==> config.mk <==
export PLATFORM = ihp-sg13g2
export DESIGN_NAME = pic_uart
export DESIGN_NICKNAME = d
export VERILOG_FILES = /design/src/rtl/pic_uart_pkg.sv /design/src/rtl/pic_uart_rx.sv /design/src/rtl/pic_uart.sv
export SDC_FILE = /design/constraint.sdc
export NUM_CORES = 1
export LEC_CHECK = 0
export CORE_ASPECT_RATIO = 1.2
export CORE_MARGIN = 20
export CORE_UTILIZATION = 50
export DETAILED_ROUTE_END_ITERATION = 7
export DONT_BUFFER_PORTS = 1
export MAX_ROUTING_LAYER = Metal4
export PLACE_DENSITY = 0.77
export SYNTH_ARGS = -nofsm -noshare
export SYNTH_HDL_FRONTEND = slang
export SYNTH_SLANG_ARGS = --single-unit
==> constraint.sdc <==
create_clock -name clk -period 1.85 [get_ports clk]
set_input_delay 0.2775 -clock clk [delete_from_list [all_inputs] [get_ports clk]]
set_output_delay 0.2775 -clock clk [all_outputs]
set_load 0.02 [all_outputs]
==> src/rtl/pic_uart_pkg.sv <==
`default_nettype none
// ----------------------------------------------------------------------------
// Module   : pic_uart_pkg
// Brief    : Shared types, SFR bit positions and baud helpers for pic_uart.
// Revision : 1.0 - initial release
// ----------------------------------------------------------------------------
package pic_uart_pkg;

  typedef enum logic [1:0] {
    TX_STOP  = 2'd0,
    TX_START = 2'd1,
    TX_DATA  = 2'd2
  } tx_state_t;

  typedef enum logic [1:0] {
    RX_IDLE  = 2'd0,
    RX_START = 2'd1,
    RX_DATA  = 2'd2,
    RX_STOP  = 2'd3
  } rx_state_t;

  localparam int TXSTA_CSRC  = 7;
  localparam int TXSTA_TX9   = 6;
  localparam int TXSTA_TXEN  = 5;
  localparam int TXSTA_SYNC  = 4;
  localparam int TXSTA_BRGH  = 2;
  localparam int TXSTA_TRMT  = 1;
  localparam int TXSTA_TX9D  = 0;

  localparam int RCSTA_SPEN  = 7;
  localparam int RCSTA_RX9   = 6;
  localparam int RCSTA_SREN  = 5;
  localparam int RCSTA_CREN  = 4;
  localparam int RCSTA_ADDEN = 3;
  localparam int RCSTA_FERR  = 2;

  // Bits that software can actually store; everything else is derived or zero.
  localparam logic [7:0] TXSTA_WMASK = 8'((1 << TXSTA_CSRC) | (1 << TXSTA_TX9) |
                                          (1 << TXSTA_TXEN) | (1 << TXSTA_SYNC) |
                                          (1 << TXSTA_BRGH) | (1 << TXSTA_TX9D));
  localparam logic [7:0] RCSTA_WMASK = 8'((1 << RCSTA_SPEN) | (1 << RCSTA_RX9) |
                                          (1 << RCSTA_SREN) | (1 << RCSTA_CREN) |
                                          (1 << RCSTA_ADDEN));

  localparam logic [7:0] TXSTA_RST   = 8'h02;
  localparam int         BAUD_MUL_HI = 16;
  localparam int         BAUD_MUL_LO = 64;
  localparam int         BAUD_W      = 15;

  function automatic logic [BAUD_W-1:0] baud_period(input logic [7:0] spbrg,
                                                    input logic       brgh);
    logic [BAUD_W-1:0] div;
    div = BAUD_W'({1'b0, spbrg}) + BAUD_W'(1);
    return brgh ? div * BAUD_W'(BAUD_MUL_HI) : div * BAUD_W'(BAUD_MUL_LO);
  endfunction

endpackage
`default_nettype wire

==> src/rtl/pic_uart_rx.sv <==
`default_nettype none
// ----------------------------------------------------------------------------
// Module   : pic_uart_rx
// Brief    : 8N1 receiver with 2-flop synchroniser and mid-bit sampling.
// Revision : 1.0 - initial release
// ----------------------------------------------------------------------------
module pic_uart_rx
  import pic_uart_pkg::*;
(
  input  logic              clk,
  input  logic              rst,
  input  logic              rxd,
  input  logic              en,
  input  logic [BAUD_W-1:0] baud_n,
  output logic              done,
  output logic [7:0]        data,
  output logic              stop_bit
);

  logic              r_sync1;
  logic              r_sync2;
  logic              r_prev;
  rx_state_t         r_state;
  logic [BAUD_W-1:0] r_cnt;
  logic [2:0]        r_bit_idx;
  logic [7:0]        r_shift;

  logic [BAUD_W-1:0] w_half_last;
  logic [BAUD_W-1:0] w_full_last;

  assign w_half_last = (baud_n >> 1) - BAUD_W'(1);
  assign w_full_last = baud_n - BAUD_W'(1);
  assign done        = en && (r_state == RX_STOP) && (r_cnt == w_full_last);
  assign data        = r_shift;
  assign stop_bit    = r_sync2;

  always_ff @(posedge clk or negedge rst) begin
    if (!rst) begin
      r_sync1 <= 1'b1;
      r_sync2 <= 1'b1;
      r_prev  <= 1'b1;
    end else begin
      r_sync1 <= rxd;
      r_sync2 <= r_sync1;
      r_prev  <= r_sync2;
    end
  end

  always_ff @(posedge clk or negedge rst) begin
    if (!rst) begin
      r_state   <= RX_IDLE;
      r_cnt     <= '0;
      r_bit_idx <= 3'd0;
      r_shift   <= 8'h00;
    end else if (!en) begin
      r_state <= RX_IDLE;
      r_cnt   <= '0;
    end else begin
      case (r_state)
        RX_IDLE: begin
          r_cnt <= '0;
          if (r_prev && !r_sync2) r_state <= RX_START;
        end
        RX_START: begin
          // Half a bit in: a line that is high again was only a glitch.
          if (r_cnt == w_half_last) begin
            r_cnt <= '0;
            if (!r_sync2) begin
              r_state   <= RX_DATA;
              r_bit_idx <= 3'd0;
            end else begin
              r_state <= RX_IDLE;
            end
          end else begin
            r_cnt <= r_cnt + BAUD_W'(1);
          end
        end
        RX_DATA: begin
          if (r_cnt == w_full_last) begin
            r_cnt     <= '0;
            r_shift   <= {r_sync2, r_shift[7:1]};
            r_bit_idx <= r_bit_idx + 3'd1;
            if (r_bit_idx == 3'd7) r_state <= RX_STOP;
          end else begin
            r_cnt <= r_cnt + BAUD_W'(1);
          end
        end
        RX_STOP: begin
          if (r_cnt == w_full_last) begin
            r_cnt   <= '0;
            r_state <= RX_IDLE;
          end else begin
            r_cnt <= r_cnt + BAUD_W'(1);
          end
        end
        default: r_state <= RX_IDLE;
      endcase
    end
  end

endmodule
`default_nettype wire

==> src/rtl/pic_uart.sv <==
`default_nettype none
// ----------------------------------------------------------------------------
// Module   : pic_uart
// Brief    : PIC16F-style 8N1 UART with TXSTA/RCSTA/SPBRG/TXREG/RXREG SFRs.
// Revision : 1.0 - initial release
// ----------------------------------------------------------------------------
module pic_uart
  import pic_uart_pkg::*;
(
  input  logic       clk,
  input  logic       rst,
  output logic       UART_TXD,
  input  logic       UART_RXD,
  input  logic [7:0] reg_data_in,
  input  logic       txsta_reg_wr_en,
  output logic [7:0] txsta_reg_out,
  input  logic       rcsta_reg_wr_en,
  output logic [7:0] rcsta_reg_out,
  input  logic       spbrg_reg_wr_en,
  output logic [7:0] spbrg_reg_out,
  input  logic       txreg_reg_wr_en,
  output logic [7:0] txreg_reg_out,
  input  logic       rxreg_reg_wr_en,
  output logic [7:0] rxreg_reg_out,
  output logic       txif_set_en,
  output logic       rxif_set_en
);

  logic [7:0]        r_txsta;
  logic [7:0]        r_rcsta;
  logic [7:0]        r_spbrg;
  logic [7:0]        r_txreg;
  logic [7:0]        r_rxreg;
  logic              r_ferr;
  logic              r_rxif;
  logic              r_pending;
  logic              r_consumed;
  logic              r_tsr_full;
  logic [7:0]        r_tsr;
  logic              r_txd;
  tx_state_t         r_tx_state;
  logic [2:0]        r_bit_idx;
  logic [BAUD_W-1:0] r_baud_cnt;

  logic [BAUD_W-1:0] w_baud_n;
  logic              w_tick;
  logic              w_txen;
  logic              w_load;
  logic              w_rx_en;
  logic              w_rx_done;
  logic              w_rx_stop;
  logic [7:0]        w_rx_data;

  assign w_baud_n = baud_period(r_spbrg, r_txsta[TXSTA_BRGH]);
  assign w_tick   = (r_baud_cnt == '0);
  assign w_txen   = r_txsta[TXSTA_TXEN];
  assign w_load   = r_pending && !r_tsr_full && w_txen;
  assign w_rx_en  = r_rcsta[RCSTA_SPEN] && r_rcsta[RCSTA_CREN];

  assign UART_TXD      = r_txd;
  assign txsta_reg_out = (r_txsta & TXSTA_WMASK) | (8'(!r_tsr_full) << TXSTA_TRMT);
  assign rcsta_reg_out = r_rcsta | (8'(r_ferr) << RCSTA_FERR);
  assign spbrg_reg_out = r_spbrg;
  assign txreg_reg_out = r_txreg;
  assign rxreg_reg_out = r_rxreg;
  assign txif_set_en   = !r_pending;
  assign rxif_set_en   = r_rxif;

  always_ff @(posedge clk or negedge rst) begin
    if (!rst) begin
      r_txsta <= TXSTA_RST;
      r_rcsta <= 8'h00;
      r_spbrg <= 8'h00;
      r_txreg <= 8'h00;
      r_rxreg <= 8'h00;
      r_ferr  <= 1'b0;
      r_rxif  <= 1'b0;
    end else begin
      if (txsta_reg_wr_en) r_txsta <= reg_data_in & TXSTA_WMASK;
      if (rcsta_reg_wr_en) r_rcsta <= reg_data_in & RCSTA_WMASK;
      if (spbrg_reg_wr_en) r_spbrg <= reg_data_in;
      if (txreg_reg_wr_en) r_txreg <= reg_data_in;
      if (w_rx_done) begin
        r_rxreg <= w_rx_data;
        r_ferr  <= !w_rx_stop;
      end else if (rxreg_reg_wr_en) begin
        r_rxreg <= reg_data_in;
      end
      r_rxif <= w_rx_done;
    end
  end

  // The wrap compare is >= so a shrinking SPBRG/BRGH never strands the counter.
  always_ff @(posedge clk or negedge rst) begin
    if (!rst) begin
      r_baud_cnt <= '0;
    end else if (r_baud_cnt >= w_baud_n - BAUD_W'(1)) begin
      r_baud_cnt <= '0;
    end else begin
      r_baud_cnt <= r_baud_cnt + BAUD_W'(1);
    end
  end

  always_ff @(posedge clk or negedge rst) begin
    if (!rst) begin
      r_pending  <= 1'b0;
      r_consumed <= 1'b0;
    end else begin
      if (txreg_reg_wr_en) r_pending <= 1'b1;
      else if (r_consumed) r_pending <= 1'b0;
      r_consumed <= w_load;
    end
  end

  always_ff @(posedge clk or negedge rst) begin
    if (!rst) begin
      r_tx_state <= TX_STOP;
      r_txd      <= 1'b1;
      r_tsr_full <= 1'b0;
      r_tsr      <= 8'h00;
      r_bit_idx  <= 3'd0;
    end else if (!w_txen) begin
      r_tx_state <= TX_STOP;
      r_txd      <= 1'b1;
      r_tsr_full <= 1'b0;
    end else begin
      if (w_load) begin
        r_tsr      <= r_txreg;
        r_tsr_full <= 1'b1;
      end
      if (w_tick) begin
        case (r_tx_state)
          TX_STOP: begin
            if (r_tsr_full) begin
              r_tx_state <= TX_START;
              r_txd      <= 1'b0;
            end
          end
          TX_START: begin
            r_tx_state <= TX_DATA;
            r_bit_idx  <= 3'd0;
            r_txd      <= r_tsr[0];
            r_tsr      <= r_tsr >> 1;
          end
          TX_DATA: begin
            if (r_bit_idx == 3'd7) begin
              r_tx_state <= TX_STOP;
              r_txd      <= 1'b1;
              r_tsr_full <= 1'b0;
            end else begin
              r_bit_idx <= r_bit_idx + 3'd1;
              r_txd     <= r_tsr[0];
              r_tsr     <= r_tsr >> 1;
            end
          end
          default: r_tx_state <= TX_STOP;
        endcase
      end
    end
  end

  pic_uart_rx u_rx (
    .clk      (clk),
    .rst      (rst),
    .rxd      (UART_RXD),
    .en       (w_rx_en),
    .baud_n   (w_baud_n),
    .done     (w_rx_done),
    .data     (w_rx_data),
    .stop_bit (w_rx_stop)
  );

endmodule
`default_nettype wire

# Word level (Yosys, flattened, before mapping)
# Index checks and enable logic that the tools add are counted.
dict set report op_classes {
  eq_ne 22
  muxes 43
  n_reduce_logical 23
  addsub 7
  order_cmp 1
  bitwise 2
}
# operator n
set op_table {}
lappend op_table {{$mux W15} 5}
lappend op_table {{$pmux W15 S3} 1}
lappend op_table {{$mux W8} 5}
lappend op_table {{$add A15 B1 Y15 const B} 2}
lappend op_table {{$eq A15 B15 Y1} 2}
lappend op_table {{$mux W2} 11}
lappend op_table {{$ne A3 B3 Y1 const B} 7}
lappend op_table {{$pmux W8 S2} 1}
lappend op_table {{$ge A15 B15 Y1} 1}
lappend op_table {{$logic_not A15 Y1} 1}
lappend op_table {{$sub A14 B1 Y15 const B} 1}
lappend op_table {{$sub A15 B1 Y15 const B} 1}
lappend op_table {{$mux W3} 4}
lappend op_table {{$pmux W3 S2} 2}
lappend op_table {{$mux W1} 11}
lappend op_table {{$reduce_and A5 Y1} 2}
lappend op_table {{$add A8 B1 Y9 const B} 1}
lappend op_table {{$reduce_and A3 Y1} 3}
lappend op_table {{$or A8 B2 Y8} 1}
lappend op_table {{$or A8 B3 Y8} 1}
lappend op_table {{$pmux W2 S4} 1}
lappend op_table {{$reduce_bool A2 Y1} 4}
lappend op_table {{$add A3 B1 Y3 const B} 2}
lappend op_table {{$eq A2 B2 Y1 const B} 3}
lappend op_table {{12 further kinds} 25}
dict set report word_totals {
  wordCells 120
  out_inout_bits 43
  inputBits 16
  regBits 101
}

# Logic depth before layout (Yosys ltp)
# Gate-level depths: netlist (run 1).
dict set report depth {
  depth_word 8
  ltp_mapped 11
  ltp_nobuf 7
}

# By module
# From an unflattened synthesis (run 1), not the netlist that was laid out.
dict set report hier_totals {
  hier_cells 713
  area_unflattened_um2 11167.3
}
# module seq_area_each_um2 cells_per_inst area_each_um2 n_inst
set by_module_without_submodules {}
lappend by_module_without_submodules {pic_uart 3331.2 407 6589.8 1}
lappend by_module_without_submodules {pic_uart_rx 1518.7 306 4577.4 1}

# Least setup slack after synthesis (run 1)
# OpenSTA, ideal clock, no wires.
dict set report synth_timing {
  path_kind {register -> register}
  start {register r_txsta[2]}
  end {register u_rx.r_shift[6], in the netlist u_rx.data[6]}
  required_ns 1.728
  arrival_time_ns 1.401
  path_buffers 3
  path_slack_ns 0.327
  synth_period_minus_slack_ns 1.523
  setup_time_ns 0.122
  stages_incl_launch_ff 10
  path_cell_list {dfrbpq_1 > buf_8 > buf_4 > inv_2 > nor4_1 > o21ai_1 > or4_1 > nor2_2 > buf_8 > mux2_1}
}
dict set report synth_via {
  elab_chain_len 4
}
# item line_no
set synth_rtl {}
lappend synth_rtl {{start, declared} pic_uart.sv:29} ;# logic [7:0] r_txsta;
lappend synth_rtl {{start signal, assigned} pic_uart.sv:79} ;# if (txsta_reg_wr_en) r_txsta <= reg_data_in & TXSTA_WMASK;
lappend synth_rtl {{$mux W15} pic_uart_pkg.sv:54} ;# return brgh ? div * BAUD_W'(BAUD_MUL_HI) : div * BAUD_W'(BAUD_MUL_LO);
lappend synth_rtl {{$sub A15 B1 Y15} pic_uart_rx.sv:32} ;# assign w_full_last = baud_n - BAUD_W'(1);
lappend synth_rtl {{$eq A15 B15 Y1} pic_uart_rx.sv:79} ;# if (r_cnt == w_full_last) begin
lappend synth_rtl {{$reduce_and A3 Y1 (no line)} n/a}
lappend synth_rtl {{end signal, assigned} pic_uart_rx.sv:81} ;# r_shift <= {r_sync2, r_shift[7:1]};
lappend synth_rtl {{end, declared} pic_uart_rx.sv:26} ;# logic [7:0] r_shift;
# No other way between the ends.
# A chain may end at the register's enable or synchronous reset.

# Worst setup path in the final report (run 1)
dict set report layout_timing {
  start {register u_rx.r_cnt[1]}
  end {register u_rx.r_shift[7], in the netlist u_rx.data[7]}
}
dict set report layout_via {
  elab_chain_len 2
}
# item line_no
set layout_rtl {}
lappend layout_rtl {{start, declared} pic_uart_rx.sv:24} ;# logic [BAUD_W-1:0] r_cnt;
lappend layout_rtl {{start signal, assigned} pic_uart_rx.sv:75} ;# r_cnt <= r_cnt + BAUD_W'(1);
lappend layout_rtl {{start signal, assigned} pic_uart_rx.sv:85} ;# r_cnt <= r_cnt + BAUD_W'(1);
lappend layout_rtl {{start signal, assigned} pic_uart_rx.sv:93} ;# r_cnt <= r_cnt + BAUD_W'(1);
lappend layout_rtl {{$eq A15 B15 Y1} pic_uart_rx.sv:79}
lappend layout_rtl {{$reduce_and A3 Y1 (no line)} n/a}
# No other way between the ends.

==> results of run 1 <==
[routing by layer]
metal	up-vias	wire length (um)	global-route usage [%]	share of wire [%]
Metal1	1983	-	-	-
Metal5	-	0	-	0
Metal4	0	513	0.158	3.2
Metal2	1738	8670	18.5	54
Metal3	91	6950	10.6	43
[worst max-delay path, stage by stage, from the launching register on]
cell	delay (ns)
sg13g2_dfrbpq_1	0.22
sg13g2_nand4_1	0.12
sg13g2_buf_2	0.11
sg13g2_nor4_2	0.14
sg13g2_nand4_1	0.18
sg13g2_or4_1	0.32
sg13g2_nor2_2	0.14
sg13g2_buf_2	0.17
sg13g2_mux2_1	0.18
[final timing paths]
path | slack [ns] | endpoint | depth (start not counted) | startpoint
min | 0.03 | u_rx.r_sync1 | 1 | UART_RXD
max reg2reg | 0.14 | u_rx.data[7] | 8 | u_rx.r_cnt[1]
max in group asynchronous | 1.67 | u_rx.data[5] | 0 | rst
max | 0.14 | u_rx.data[7] | 8 | u_rx.r_cnt[1]
min in group asynchronous | 0.10 | r_baud_cnt[0] | 0 | rst
min reg2reg | 0.20 | u_rx.stop_bit | 0 | u_rx.r_sync1
[cell type report]
type | instances | area, sq um | area share [%]
tie | 3 | 21.8 | 0.214
clock inverter | 13 | 70.8 | 0.694
clock buffer | 17 | 749 | 7.35
multi-input combinational | 374 | 4050 | 39.7
inverter | 37 | 203 | 1.99
sequential | 99 | 4850 | 47.6
timing repair buffer | 32 | 249 | 2.44
[cells by family (layout without fill, tap and decap cells)]
logic type / Yosys count / in the layout / share of synthesized area (%)
and+or+nand+nor: 204 / 204 / 19.1
DFF: 99 / 99 / 50.3
AOI/OAI and AO/OA: 90 / 90 / 9.47
buffers and inverters: 90 / 99 / 7.57
xor gates and xnor gates: 42 / 42 / 6.33
muxes: 38 / 38 / 7.15
other: 1 / 3 / 0.0753
[power groups by stage]
stage                     Clock [mW]  Sequential [mW]  Combinational, mW
final                           1.95             3.31              0.472
after global placement             0             3.32              0.453
after CTS                       1.97             3.31              0.471
after detailed placement           0             3.33              0.466
after floorplan                    0             3.28              0.421
after global routing            2.05             3.33              0.523
[sequential cells by signal, indices dropped and copies added, names as in the netlist, 2 cells and up]
name            flops
spbrg_reg_out       8
u_rx.r_bit_idx      3
r_tsr               8
u_rx.r_cnt         15
r_bit_idx           3
u_rx.data           8
r_txsta             6
r_baud_cnt         14
r_rcsta             5
rxreg_reg_out       8
r_tx_state          2
u_rx.r_state        2
txreg_reg_out       8
[through the flow]
step	std cells	util (%)	setup WS, ns	TNS, ns
detailed placement	543	50.3	0.104	0
CTS	573	54.7	0.0806	0
floorplan	566	-	0.327	0
global route	575	54.8	-0.00693	-0.0178
global placement	543	50.3	0.158	0
finish	575	54.8	0.144	0
[layout by cell type (no fill, tap or decap), types with 2 or more instances in the layout]
cell,synthesis,final
sg13g2_nor3_2,2,2
sg13g2_and3_1,7,7
sg13g2_mux2_1,38,38
sg13g2_buf_2,13,5
sg13g2_nand2_1,41,41
sg13g2_and2_1,21,21
sg13g2_nor2b_1,19,19
sg13g2_a22oi_1,10,10
sg13g2_xnor2_1,30,30
sg13g2_buf_1,33,26
sg13g2_nand4_1,11,11
sg13g2_or3_1,3,3
sg13g2_buf_16,1,16
sg13g2_nand2b_1,10,10
sg13g2_o21ai_1,43,43
sg13g2_nor4_2,3,3
sg13g2_xor2_1,12,12
sg13g2_tielo,1,3
sg13g2_nand3_1,8,8
sg13g2_dfrbpq_1,99,99
sg13g2_inv_1,36,49
sg13g2_nor4_1,8,8
sg13g2_a221oi_1,11,11
sg13g2_nor2_1,44,44
sg13g2_nor2_2,2,2
sg13g2_or2_1,3,3
sg13g2_a21oi_1,21,21
sg13g2_nor3_1,18,18
sg13g2_a21o_1,5,5
[timing repair]
action / 4_1_cts / 5_1_grt
gates resized for setup: 0 / 1
endpoints found under the setup margin: 0 / 22
hold buffers: 0 / 0
setup buffers: 0 / 2
==> run_summary.xml, run 1 <==
<?xml version="1.0" encoding="UTF-8"?>
<metrics>
  <group name="run_status">
    <metric name="run_status" unit="">finished with violations</metric>
    <metric name="violations_in_the_final_reports" unit="">max-fanout violations</metric>
  </group>
  <group name="power_and_ir_drop">
    <metric name="p_int" unit="mW">4.70</metric>
    <metric name="design_power_total" unit="mW">5.73</metric>
    <metric name="leakage" unit="nW">590</metric>
    <metric name="pwr-share-clk" unit="%">34.0</metric>
    <metric name="power.switching_fraction" unit="%">17.9</metric>
    <metric name="power_frac_seq" unit="%">57.7</metric>
    <metric name="maximum_ir_drop_on_the_vdd_rail" unit="uV">8300</metric>
    <metric name="pwr-share-comb" unit="%">8.2</metric>
    <metric name="net_switching_power_figure" unit="mW">1.03</metric>
    <metric name="p_per_area" unit="nW/um^2">562</metric>
  </group>
  <group name="finish">
    <metric name="postLayoutCellArea" unit="sq um">10200</metric>
    <metric name="design.final.nets" unit="">580</metric>
    <metric name="fillCellCount" unit="">966</metric>
    <metric name="antenna-diode-count" unit="">0</metric>
    <metric name="drive_gt1_share" unit="%">5.57</metric>
    <metric name="areaGrowthSynthToFinish" unit="%">5.78</metric>
  </group>
  <group name="yosys">
    <metric name="synth_top_cells_by_area" unit="">sg13g2_dfrbpq_1 50%, sg13g2_mux2_1 7.2%, sg13g2_xnor2_1 4.5%</metric>
    <metric name="ys_top_cells_by_count" unit="">99 x sg13g2_dfrbpq_1, 44 x sg13g2_nor2_1, 43 x sg13g2_o21ai_1</metric>
    <metric name="ys.warnings.count" unit="">1</metric>
    <metric name="synth.most_common_cell" unit="">sg13g2_dfrbpq_1</metric>
    <metric name="yosys_most_used_dff" unit="">sg13g2_dfrbpq_1</metric>
    <metric name="synth_seq_area_share" unit="%">50.3</metric>
    <metric name="synth_cell_types" unit="">36</metric>
    <metric name="yosysTopAreaCellShare" unit="%">50.3</metric>
    <metric name="synthCells" unit="">564</metric>
    <metric name="synth.largest_area_cell" unit="">sg13g2_dfrbpq_1</metric>
    <metric name="syn_avg_cell_area" unit="sq um">17.1</metric>
    <metric name="ys_seq_elements" unit="">99</metric>
    <metric name="syn-cell-area" unit="sq um">9640</metric>
  </group>
  <group name="clock_network">
    <metric name="h_tree_levels" unit="">4</metric>
    <metric name="cts.sinks" unit="">99</metric>
    <metric name="clk_latency" unit="ns">0.29</metric>
    <metric name="cts_tree" unit="">built</metric>
    <metric name="cts-root-to-sink-buffers" unit="">2</metric>
    <metric name="cts.reportedPaths.clkPinSlew" unit="ns">0.03</metric>
    <metric name="number_of_buffers_added_by_the_clock_tree_synthesis_step" unit="">17</metric>
    <metric name="cts.root.buffer_cell" unit="">sg13g2_buf_8</metric>
  </group>
  <group name="die">
    <metric name="taps" unit="">0</metric>
    <metric name="starting_utilization_of_the_core_area" unit="%">51.8</metric>
    <metric name="row_count" unit="">39</metric>
    <metric name="ios" unit="">59</metric>
    <metric name="die_area" unit="sq um">32000</metric>
    <metric name="floorplan.die.width" unit="um">167</metric>
    <metric name="dieHeight" unit="um">192</metric>
    <metric name="core-area" unit="sq um">18600</metric>
  </group>
  <group name="hold_path">
    <metric name="min_path_type" unit="">in -&gt; reg</metric>
  </group>
  <group name="route">
    <metric name="vias" unit="">3812</metric>
    <metric name="firstDrtPassIters" unit="">4</metric>
    <metric name="detail_routed_net_length_per_standard_cell" unit="um">28.1</metric>
    <metric name="route.antenna.remaining_nets" unit="">0</metric>
    <metric name="route.final.wire_length" unit="mm">16.1</metric>
    <metric name="drt_first_iter_violations" unit="">210</metric>
    <metric name="detail_route.vias_per_cell" unit="">6.63</metric>
    <metric name="post-route-drc-count" unit="">0</metric>
  </group>
  <group name="sta">
    <metric name="final-hold-violation-count" unit="">0</metric>
    <metric name="fin_worst_skew" unit="ns">0.00385</metric>
    <metric name="worst_pin_slew" unit="ns">0.331</metric>
    <metric name="final-setup-viol-count" unit="">0</metric>
    <metric name="final_max_slew_viol_count" unit="">0</metric>
    <metric name="worst_slew_margin_rel" unit="%">86.8</metric>
    <metric name="hold-worst-slack" unit="ns">0.0306</metric>
    <metric name="period_minus_slack" unit="ns">1.71</metric>
    <metric name="fmax" unit="MHz">586</metric>
    <metric name="layout_worst_path_cycle_share" unit="%">92.2</metric>
    <metric name="fanout_violations" unit="">1</metric>
  </group>
  <group name="grt">
    <metric name="groute.usage.overall" unit="%">9.86</metric>
    <metric name="first_global_vias" unit="">3865</metric>
    <metric name="grt_start_max_net_pins" unit="">100</metric>
    <metric name="wire_length_of_the_first_global_routing_pass" unit="mm">26.0</metric>
    <metric name="overflow" unit="">0</metric>
    <metric name="antenna_found_initial" unit="">0</metric>
  </group>
  <group name="critical_path">
    <metric name="crit_required" unit="ns">2.03</metric>
    <metric name="criticalPathCategory" unit="">reg -&gt; reg</metric>
    <metric name="crit_path_end_kind" unit="">flop</metric>
    <metric name="worst_path_fanout_max" unit="">8</metric>
    <metric name="cp_data_arrival_time" unit="ns">1.88</metric>
    <metric name="cp-start-kind" unit="">flop</metric>
  </group>
  <group name="place">
    <metric name="dpl_cell_area" unit="sq um">9360</metric>
    <metric name="placement.io_buffers" unit="">0</metric>
    <metric name="gp_routability_congestion" unit="">0.641</metric>
    <metric name="detailedPlacementHpwl" unit="mm">12.0</metric>
  </group>
  <group name="job">
    <metric name="drv_cap" unit="">0</metric>
  </group>
</metrics>
(Power assumes the default switching activity.)
==> run 2: changes to the inputs <==
--- a/config.mk
+++ b/config.mk
@@ -5,13 +5,13 @@
 export SDC_FILE = /design/constraint.sdc
 export NUM_CORES = 1
 export LEC_CHECK = 0
-export CORE_ASPECT_RATIO = 1.2
+export CORE_ASPECT_RATIO = 1.4
 export CORE_MARGIN = 20
-export CORE_UTILIZATION = 50
+export CORE_UTILIZATION = 62
 export DETAILED_ROUTE_END_ITERATION = 7
 export DONT_BUFFER_PORTS = 1
 export MAX_ROUTING_LAYER = Metal4
-export PLACE_DENSITY = 0.77
+export PLACE_DENSITY = 0.9
 export SYNTH_ARGS = -nofsm -noshare
 export SYNTH_HDL_FRONTEND = slang
 export SYNTH_SLANG_ARGS = --single-unit
==> run 2 against run 1 <==
  * The run still ends with max-fanout violations unresolved
  * Sequential cell count did not move
  * Cell area rose by 0.55%
  * Die area is 15% lower
  * Clock power hardly changed
  * Combinational power is 7.0% higher
  * Fmax shrank 3.1%
  * Critical path depth is 3 higher
  * Hold slack worse by 0.0033 ns
  * First-iteration DRC count increased by 25%
  * Sequential power about the same
  * Clock skew up 0.0094 ns
  * Critical path type unchanged
  * Largest cell class unchanged
==> run_summary.xml, run 2 (synthesis results as in run 1) <==
<?xml version="1.0" encoding="UTF-8"?>
<metrics>
  <group name="grt">
    <metric name="overflow" unit="">0</metric>
    <metric name="antenna_found_initial" unit="">0</metric>
    <metric name="groute.usage.overall" unit="%">12.3</metric>
    <metric name="wire_length_of_the_first_global_routing_pass" unit="mm">27.5</metric>
    <metric name="first_global_vias" unit="">3930</metric>
    <metric name="grt_start_max_net_pins" unit="">100</metric>
  </group>
  <group name="sta">
    <metric name="final_max_slew_viol_count" unit="">0</metric>
    <metric name="worst_pin_slew" unit="ns">0.298</metric>
    <metric name="final-hold-violation-count" unit="">0</metric>
    <metric name="fanout_violations" unit="">1</metric>
    <metric name="period_minus_slack" unit="ns">1.76</metric>
    <metric name="fmax" unit="MHz">568</metric>
    <metric name="worst_slew_margin_rel" unit="%">88.1</metric>
    <metric name="fin_worst_skew" unit="ns">0.0132</metric>
    <metric name="hold-worst-slack" unit="ns">0.0273</metric>
    <metric name="rsz_0062_raised_after_global_routing" unit="">false</metric>
    <metric name="final-setup-viol-count" unit="">0</metric>
    <metric name="fin_setup_tns" unit="ns">0</metric>
    <metric name="layout_worst_path_cycle_share" unit="%">95.1</metric>
    <metric name="final_critical_path_setup_slack" unit="ns">0.0900</metric>
  </group>
  <group name="power_and_ir_drop">
    <metric name="p_per_area" unit="nW/um^2">564</metric>
    <metric name="design_power_total" unit="mW">5.78</metric>
    <metric name="maximum_ir_drop_on_the_vdd_rail" unit="uV">6540</metric>
    <metric name="leakage" unit="nW">382</metric>
  </group>
  <group name="critical_path">
    <metric name="cp-start-kind" unit="">flop</metric>
    <metric name="worst_path_fanout_max" unit="">8</metric>
    <metric name="cp_data_arrival_time" unit="ns">1.94</metric>
    <metric name="crit_required" unit="ns">2.03</metric>
    <metric name="criticalPathCategory" unit="">reg -&gt; reg</metric>
    <metric name="crit_path_end_kind" unit="">flop</metric>
  </group>
  <group name="place">
    <metric name="detailedPlacementHpwl" unit="mm">12.4</metric>
    <metric name="placement.io_buffers" unit="">0</metric>
    <metric name="dpl_cell_area" unit="sq um">9390</metric>
    <metric name="preCtsSetupSlack" unit="ns">0.0982</metric>
    <metric name="dp.cells" unit="">545</metric>
    <metric name="gp_routability_congestion" unit="">0.616</metric>
  </group>
  <group name="die">
    <metric name="taps" unit="">0</metric>
    <metric name="core-area" unit="sq um">15100</metric>
    <metric name="dieHeight" unit="um">188</metric>
    <metric name="floorplan.die.width" unit="um">145</metric>
    <metric name="row_count" unit="">38</metric>
    <metric name="starting_utilization_of_the_core_area" unit="%">63.8</metric>
    <metric name="ios" unit="">59</metric>
    <metric name="die_area" unit="sq um">27300</metric>
  </group>
  <group name="finish">
    <metric name="postLayoutCellArea" unit="sq um">10300</metric>
    <metric name="largest_register_ff_count" unit="">15</metric>
    <metric name="drive_gt1_share" unit="%">5.17</metric>
    <metric name="largest-register" unit="">u_rx.r_cnt</metric>
    <metric name="mostFrequentLayoutCell" unit="">sg13g2_dfrbpq_1</metric>
    <metric name="layout.cells.non_filler" unit="">580</metric>
    <metric name="most_frequent_cells_in_the_layout" unit="">99 x sg13g2_dfrbpq_1, 49 x sg13g2_inv_1, 44 x sg13g2_nor2_1, 43 x sg13g2_o21ai_1, 41 x sg13g2_nand2_1</metric>
    <metric name="reg_top3" unit="">u_rx.r_cnt x15, r_baud_cnt x14</metric>
    <metric name="final_core_util" unit="%">67.9</metric>
    <metric name="areaGrowthSynthToFinish" unit="%">6.36</metric>
    <metric name="design.final.nets" unit="">585</metric>
    <metric name="antenna-diode-count" unit="">0</metric>
  </group>
  <group name="clock_network">
    <metric name="post_cts_setup_buffer_count" unit="">0</metric>
    <metric name="cts.root.buffer_cell" unit="">sg13g2_buf_8</metric>
    <metric name="cts_tree" unit="">built</metric>
    <metric name="cts.repair.resized" unit="">0</metric>
    <metric name="hold_buffers" unit="">0</metric>
    <metric name="number_of_buffers_added_by_the_clock_tree_synthesis_step" unit="">17</metric>
    <metric name="clk_latency" unit="ns">0.30</metric>
    <metric name="cts-root-to-sink-buffers" unit="">2</metric>
    <metric name="h_tree_levels" unit="">4</metric>
    <metric name="cts.sinks" unit="">99</metric>
    <metric name="cts.reportedPaths.clkPinSlew" unit="ns">0.03</metric>
  </group>
  <group name="route">
    <metric name="route.final.wire_length" unit="mm">17.7</metric>
    <metric name="detail_route.vias_per_cell" unit="">7.07</metric>
    <metric name="post-route-drc-count" unit="">0</metric>
    <metric name="drt_first_iter_violations" unit="">263</metric>
    <metric name="detail_routed_net_length_per_standard_cell" unit="um">30.5</metric>
    <metric name="vias" unit="">4102</metric>
    <metric name="route.antenna.remaining_nets" unit="">0</metric>
    <metric name="firstDrtPassIters" unit="">4</metric>
  </group>
  <group name="job">
    <metric name="drv_cap" unit="">0</metric>
  </group>
  <group name="run_status">
    <metric name="violations_in_the_final_reports" unit="">max-fanout violations</metric>
    <metric name="run_status" unit="">finished with violations</metric>
  </group>
  <group name="hold_path">
    <metric name="min_path_type" unit="">in -&gt; reg</metric>
  </group>
</metrics>
[run 2: cell count changes in the layout (fill, tap and decap cells not counted)]
cell	before	now
sg13g2_buf_2	5	2
sg13g2_buf_8	1	3
sg13g2_buf_1	26	33
sg13g2_buf_4	1	0
[run 2: per-layer routing]
| metal | global-route usage [%] | wire length [um] |
|---|---|---|
| Metal5 | - | 0 |
| Metal4 | 0.901 | 1420 |
| Metal2 | 24.5 | 9550 |
| Metal3 | 11.6 | 6700 |
[run 2: worst paths after layout]
kind                         startpoint          endpoint  slack, ns  cells past startpoint
max                          r_txsta[2]     r_baud_cnt[1]       0.09                     11
min                            UART_RXD      u_rx.r_sync1       0.03                      1
max reg2reg                  r_txsta[2]     r_baud_cnt[1]       0.09                     11
min reg2reg                u_rx.r_sync1     u_rx.stop_bit       0.20                      0
max in group asynchronous           rst  spbrg_reg_out[0]       1.66                      0
min in group asynchronous           rst     u_rx.r_cnt[0]       0.10                      0
[run 2: layout make-up]
type / instances / area, sq um
Inverter: 37 / 203
Sequential cell: 99 / 4850
Timing Repair Buffer: 37 / 305
Clock buffer: 17 / 749
Multi-Input combinational cell: 374 / 4050
Tie cell: 3 / 21.8
Clock inverter: 13 / 70.8
Fill cell: 626 / 4850
[run 2: power breakdown]
| group | switching, mW | total [mW] | internal, mW |
|---|---|---|---|
| sequential | 0.157 | 3.31 | 3.15 |
| combinational | 0.266 | 0.505 | 0.238 |
| clock | 0.655 | 1.97 | 1.32 |
| total | 1.08 | 5.78 | 4.70 |
[run 2: worst max-delay path, stage by stage, from the launching register on]
cell and delay [ns]:
sg13g2_dfrbpq_1 0.29, sg13g2_buf_8 0.14, sg13g2_buf_1 0.08, sg13g2_buf_1 0.15, sg13g2_mux2_1 0.20, sg13g2_nor2_1 0.11, sg13g2_nor2_1 0.09, sg13g2_or2_1 0.11
sg13g2_a22oi_1 0.07, sg13g2_a22oi_1 0.16, sg13g2_buf_1 0.15, sg13g2_and2_1 0.09
==> run 3: changes to the inputs <==
--- a/config.mk
+++ b/config.mk
@@ -7,11 +7,12 @@
 export LEC_CHECK = 0
 export CORE_ASPECT_RATIO = 1.4
 export CORE_MARGIN = 20
-export CORE_UTILIZATION = 62
+export CORE_UTILIZATION = 64
+export CTS_BUF_LIST = sg13g2_buf_2 sg13g2_buf_4 sg13g2_buf_8
 export DETAILED_ROUTE_END_ITERATION = 7
 export DONT_BUFFER_PORTS = 1
 export MAX_ROUTING_LAYER = Metal4
-export PLACE_DENSITY = 0.9
+export PLACE_DENSITY = 0.93
 export SYNTH_ARGS = -nofsm -noshare
 export SYNTH_HDL_FRONTEND = slang
 export SYNTH_SLANG_ARGS = --single-unit
==> run 3 against run 2 <==
  * The run still ends with max-fanout violations unresolved
  * First-iteration DRC count up 38%
  * Routed wire length decreased by 6.8%
  * Sequential cell count unchanged
  * Global-route usage decreased by 0.32 points
  * Critical path depth down 3
  * Combinational power decreased by 4.4%
  * Critical path type unchanged
  * Non-clock buffer count decreased by 5
  * Count of clock-buffer cells in the layout unchanged
  * Hold slack gained 0.068 ns
==> run_summary.xml, run 3 (synthesis results as in run 1) <==
<?xml version="1.0" encoding="UTF-8"?>
<metrics>
  <group name="run_status">
    <metric name="run_status" unit="">finished with violations</metric>
    <metric name="violations_in_the_final_reports" unit="">max-fanout violations</metric>
  </group>
  <group name="critical_path">
    <metric name="crit_path_top_delay_cell" unit="">sg13g2_nor4_2</metric>
    <metric name="worst_path_largest_cell_delay" unit="ns">0.24</metric>
    <metric name="worstReg2RegEnd" unit="">u_rx.r_cnt[12]</metric>
    <metric name="criticalPathCategory" unit="">reg -&gt; reg</metric>
    <metric name="timing.reg2reg.setup_slack" unit="ns">0.07</metric>
    <metric name="crit_path_end_kind" unit="">flop</metric>
    <metric name="cp-start-kind" unit="">flop</metric>
    <metric name="crit_required" unit="ns">1.95</metric>
    <metric name="worst_r2r_startpoint" unit="">u_rx.r_cnt[1]</metric>
    <metric name="cp_data_arrival_time" unit="ns">1.88</metric>
    <metric name="crit_chain" unit="">nand4_1, nor4_2, nand4_1, buf_1, nor4_2, mux2_1, buf_1, nor3_1</metric>
    <metric name="rr_worst_depth" unit="">8</metric>
    <metric name="worst_path_fanout_max" unit="">8</metric>
  </group>
  <group name="sta">
    <metric name="layout_worst_path_cycle_share" unit="%">96.2</metric>
    <metric name="final-hold-violation-count" unit="">0</metric>
    <metric name="worst_pin_slew" unit="ns">0.310</metric>
    <metric name="fin_worst_skew" unit="ns">0.00758</metric>
    <metric name="final_critical_path_setup_slack" unit="ns">0.0704</metric>
    <metric name="fanout_violations" unit="">1</metric>
    <metric name="rsz_0062_raised_after_global_routing" unit="">false</metric>
    <metric name="worst_slew_margin_rel" unit="%">87.7</metric>
    <metric name="final_max_slew_viol_count" unit="">0</metric>
    <metric name="final-setup-viol-count" unit="">0</metric>
    <metric name="fmax" unit="MHz">562</metric>
    <metric name="fin_setup_tns" unit="ns">0</metric>
    <metric name="period_minus_slack" unit="ns">1.78</metric>
  </group>
  <group name="place">
    <metric name="placement.io_buffers" unit="">0</metric>
    <metric name="detailedPlacementHpwl" unit="mm">12.0</metric>
    <metric name="preCtsSetupSlack" unit="ns">0.112</metric>
    <metric name="gp_routability_congestion" unit="">0.621</metric>
  </group>
  <group name="grt">
    <metric name="grt_start_max_net_pins" unit="">100</metric>
    <metric name="wire_length_of_the_first_global_routing_pass" unit="mm">25.9</metric>
    <metric name="overflow" unit="">0</metric>
    <metric name="antenna_found_initial" unit="">0</metric>
    <metric name="first_global_vias" unit="">3776</metric>
    <metric name="groute.usage.overall" unit="%">12.0</metric>
  </group>
  <group name="finish">
    <metric name="final_core_util" unit="%">68.2</metric>
    <metric name="reg_top3" unit="">u_rx.r_cnt x15, r_baud_cnt x14</metric>
    <metric name="areaGrowthSynthToFinish" unit="%">2.20</metric>
    <metric name="largest-register" unit="">u_rx.r_cnt</metric>
    <metric name="antenna-diode-count" unit="">0</metric>
    <metric name="largest_register_ff_count" unit="">15</metric>
    <metric name="most_frequent_cells_in_the_layout" unit="">98 x sg13g2_dfrbpq_1, 49 x sg13g2_inv_1, 44 x sg13g2_nor2_1, 43 x sg13g2_o21ai_1, 41 x sg13g2_nand2_1</metric>
    <metric name="mostFrequentLayoutCell" unit="">sg13g2_dfrbpq_1</metric>
    <metric name="drive_gt1_share" unit="%">5.04</metric>
    <metric name="final-seq-area" unit="sq um">4850</metric>
    <metric name="design.final.nets" unit="">580</metric>
    <metric name="fillCellCount" unit="">620</metric>
    <metric name="area_of_combinational_cells_with_multiple_inputs" unit="sq um">4050</metric>
  </group>
  <group name="die">
    <metric name="core-area" unit="sq um">14400</metric>
    <metric name="ios" unit="">59</metric>
    <metric name="die_area" unit="sq um">26600</metric>
    <metric name="floorplan.die.width" unit="um">144</metric>
    <metric name="row_count" unit="">37</metric>
    <metric name="starting_utilization_of_the_core_area" unit="%">66.8</metric>
    <metric name="dieHeight" unit="um">185</metric>
    <metric name="taps" unit="">0</metric>
  </group>
  <group name="power_and_ir_drop">
    <metric name="power.switching_fraction" unit="%">18.9</metric>
    <metric name="maximum_ir_drop_on_the_vdd_rail" unit="uV">4330</metric>
    <metric name="p_int" unit="mW">4.07</metric>
    <metric name="design_power_total" unit="mW">5.02</metric>
    <metric name="pwr-share-comb" unit="%">9.6</metric>
    <metric name="pwr-share-clk" unit="%">24.6</metric>
    <metric name="power_frac_seq" unit="%">65.8</metric>
    <metric name="leakage" unit="nW">350</metric>
    <metric name="p_per_area" unit="nW/um^2">510</metric>
    <metric name="net_switching_power_figure" unit="mW">0.950</metric>
  </group>
  <group name="route">
    <metric name="drt_first_iter_violations" unit="">362</metric>
    <metric name="firstDrtPassIters" unit="">5</metric>
    <metric name="detail_routed_net_length_per_standard_cell" unit="um">28.7</metric>
    <metric name="detailroute.wirelength.metal3" unit="mm">6.45</metric>
    <metric name="route.antenna.remaining_nets" unit="">0</metric>
    <metric name="topRoutingLayerUsed" unit="">Metal4</metric>
    <metric name="detail_route.vias_per_cell" unit="">7.09</metric>
    <metric name="metal2_length" unit="mm">9.09</metric>
    <metric name="route.final.wire_length" unit="mm">16.5</metric>
    <metric name="vias" unit="">4078</metric>
    <metric name="dr_wl_metal4" unit="um">931</metric>
    <metric name="post-route-drc-count" unit="">0</metric>
  </group>
  <group name="hold_path">
    <metric name="min_delay_path_depth" unit="">1</metric>
    <metric name="min_path_type" unit="">in -&gt; reg</metric>
    <metric name="min_delay_worst_endpoint" unit="">u_rx.r_sync1</metric>
    <metric name="hold_path.startpoint" unit="">UART_RXD</metric>
  </group>
  <group name="clock_network">
    <metric name="h_tree_levels" unit="">4</metric>
    <metric name="clk_latency" unit="ns">0.23</metric>
    <metric name="hold_buffers" unit="">0</metric>
    <metric name="cts.root.buffer_cell" unit="">sg13g2_buf_8</metric>
    <metric name="cts-root-to-sink-buffers" unit="">2</metric>
    <metric name="cts.sinks" unit="">99</metric>
    <metric name="cts_tree" unit="">built</metric>
    <metric name="cts.reportedPaths.clkPinSlew" unit="ns">0.03</metric>
    <metric name="number_of_buffers_added_by_the_clock_tree_synthesis_step" unit="">17</metric>
  </group>
  <group name="job">
    <metric name="drv_cap" unit="">0</metric>
  </group>
</metrics>
==> run 3: final cells by class <==
cell class / instances / area share (%)
Sequential cell: 99 / 49.3
Multi-Input combinational cell: 374 / 41.1
Clock buffer: 17 / 4.07
Timing Repair Buffer: 32 / 2.54
Inverter: 37 / 2.06
Clock inverter: 13 / 0.718
Tie cell: 3 / 0.221
==> run 3: worst max path at each step <==
stage | slack [ns] | cells past startpoint | end | from
2_1_floorplan | 0.33 | 9 | u_rx.data[6] | r_txsta[2]
3_3_place_gp | 0.21 | 9 | u_rx.r_cnt[4] | r_txsta[2]
3_5_place_dp | 0.11 | 9 | u_rx.r_cnt[12] | r_txsta[2]
4_1_cts | 0.06 | 8 | u_rx.r_cnt[12] | u_rx.r_cnt[0]
5_1_grt | 0.04 | 8 | u_rx.r_cnt[4] | u_rx.r_cnt[0]
6_report | 0.07 | 8 | u_rx.r_cnt[12] | u_rx.r_cnt[1]
==> run 3: power by group through the flow <==
stage	logic (mW)	registers, mW	clock network [mW]
floorplan	0.421	3.28	0
global placement	0.448	3.32	0
detailed placement	0.472	3.33	0
CTS	0.477	3.30	1.25
global route	0.525	3.32	1.33
finish	0.483	3.31	1.24
==> run 3: timing repair <==
action                                  CTS  global route
resized for setup                         0             1
endpoints found under the setup margin    0             9
setup buffers                             0             3
==> run 3: layer usage <==
layer / vias to the layer above / global-route usage, %
Metal5: - / -
Metal4: 0 / 0.138
Metal3: 197 / 11.8
Metal2: 1904 / 24.1
Metal1: 1977 / -
==> run 3: per-stage QoR <==
stage                     area [sq um]  instances  hold WS (ns)
after floorplan                   9650        566         0.184
after CTS                         9830        572        0.0850
after global placement            9360        542         0.185
after detailed placement          9360        542         0.188
final                             9850        575        0.0952
after global routing              9850        575        0.0814
==> run 3: worst max-delay path, delay by kind of cell (launching register included) <==
kind / cells / cell delay (ns)
muxes: 1 / 0.19
buffers and inverters: 2 / 0.33
and+or+nand+nor: 5 / 0.92
DFF: 1 / 0.21
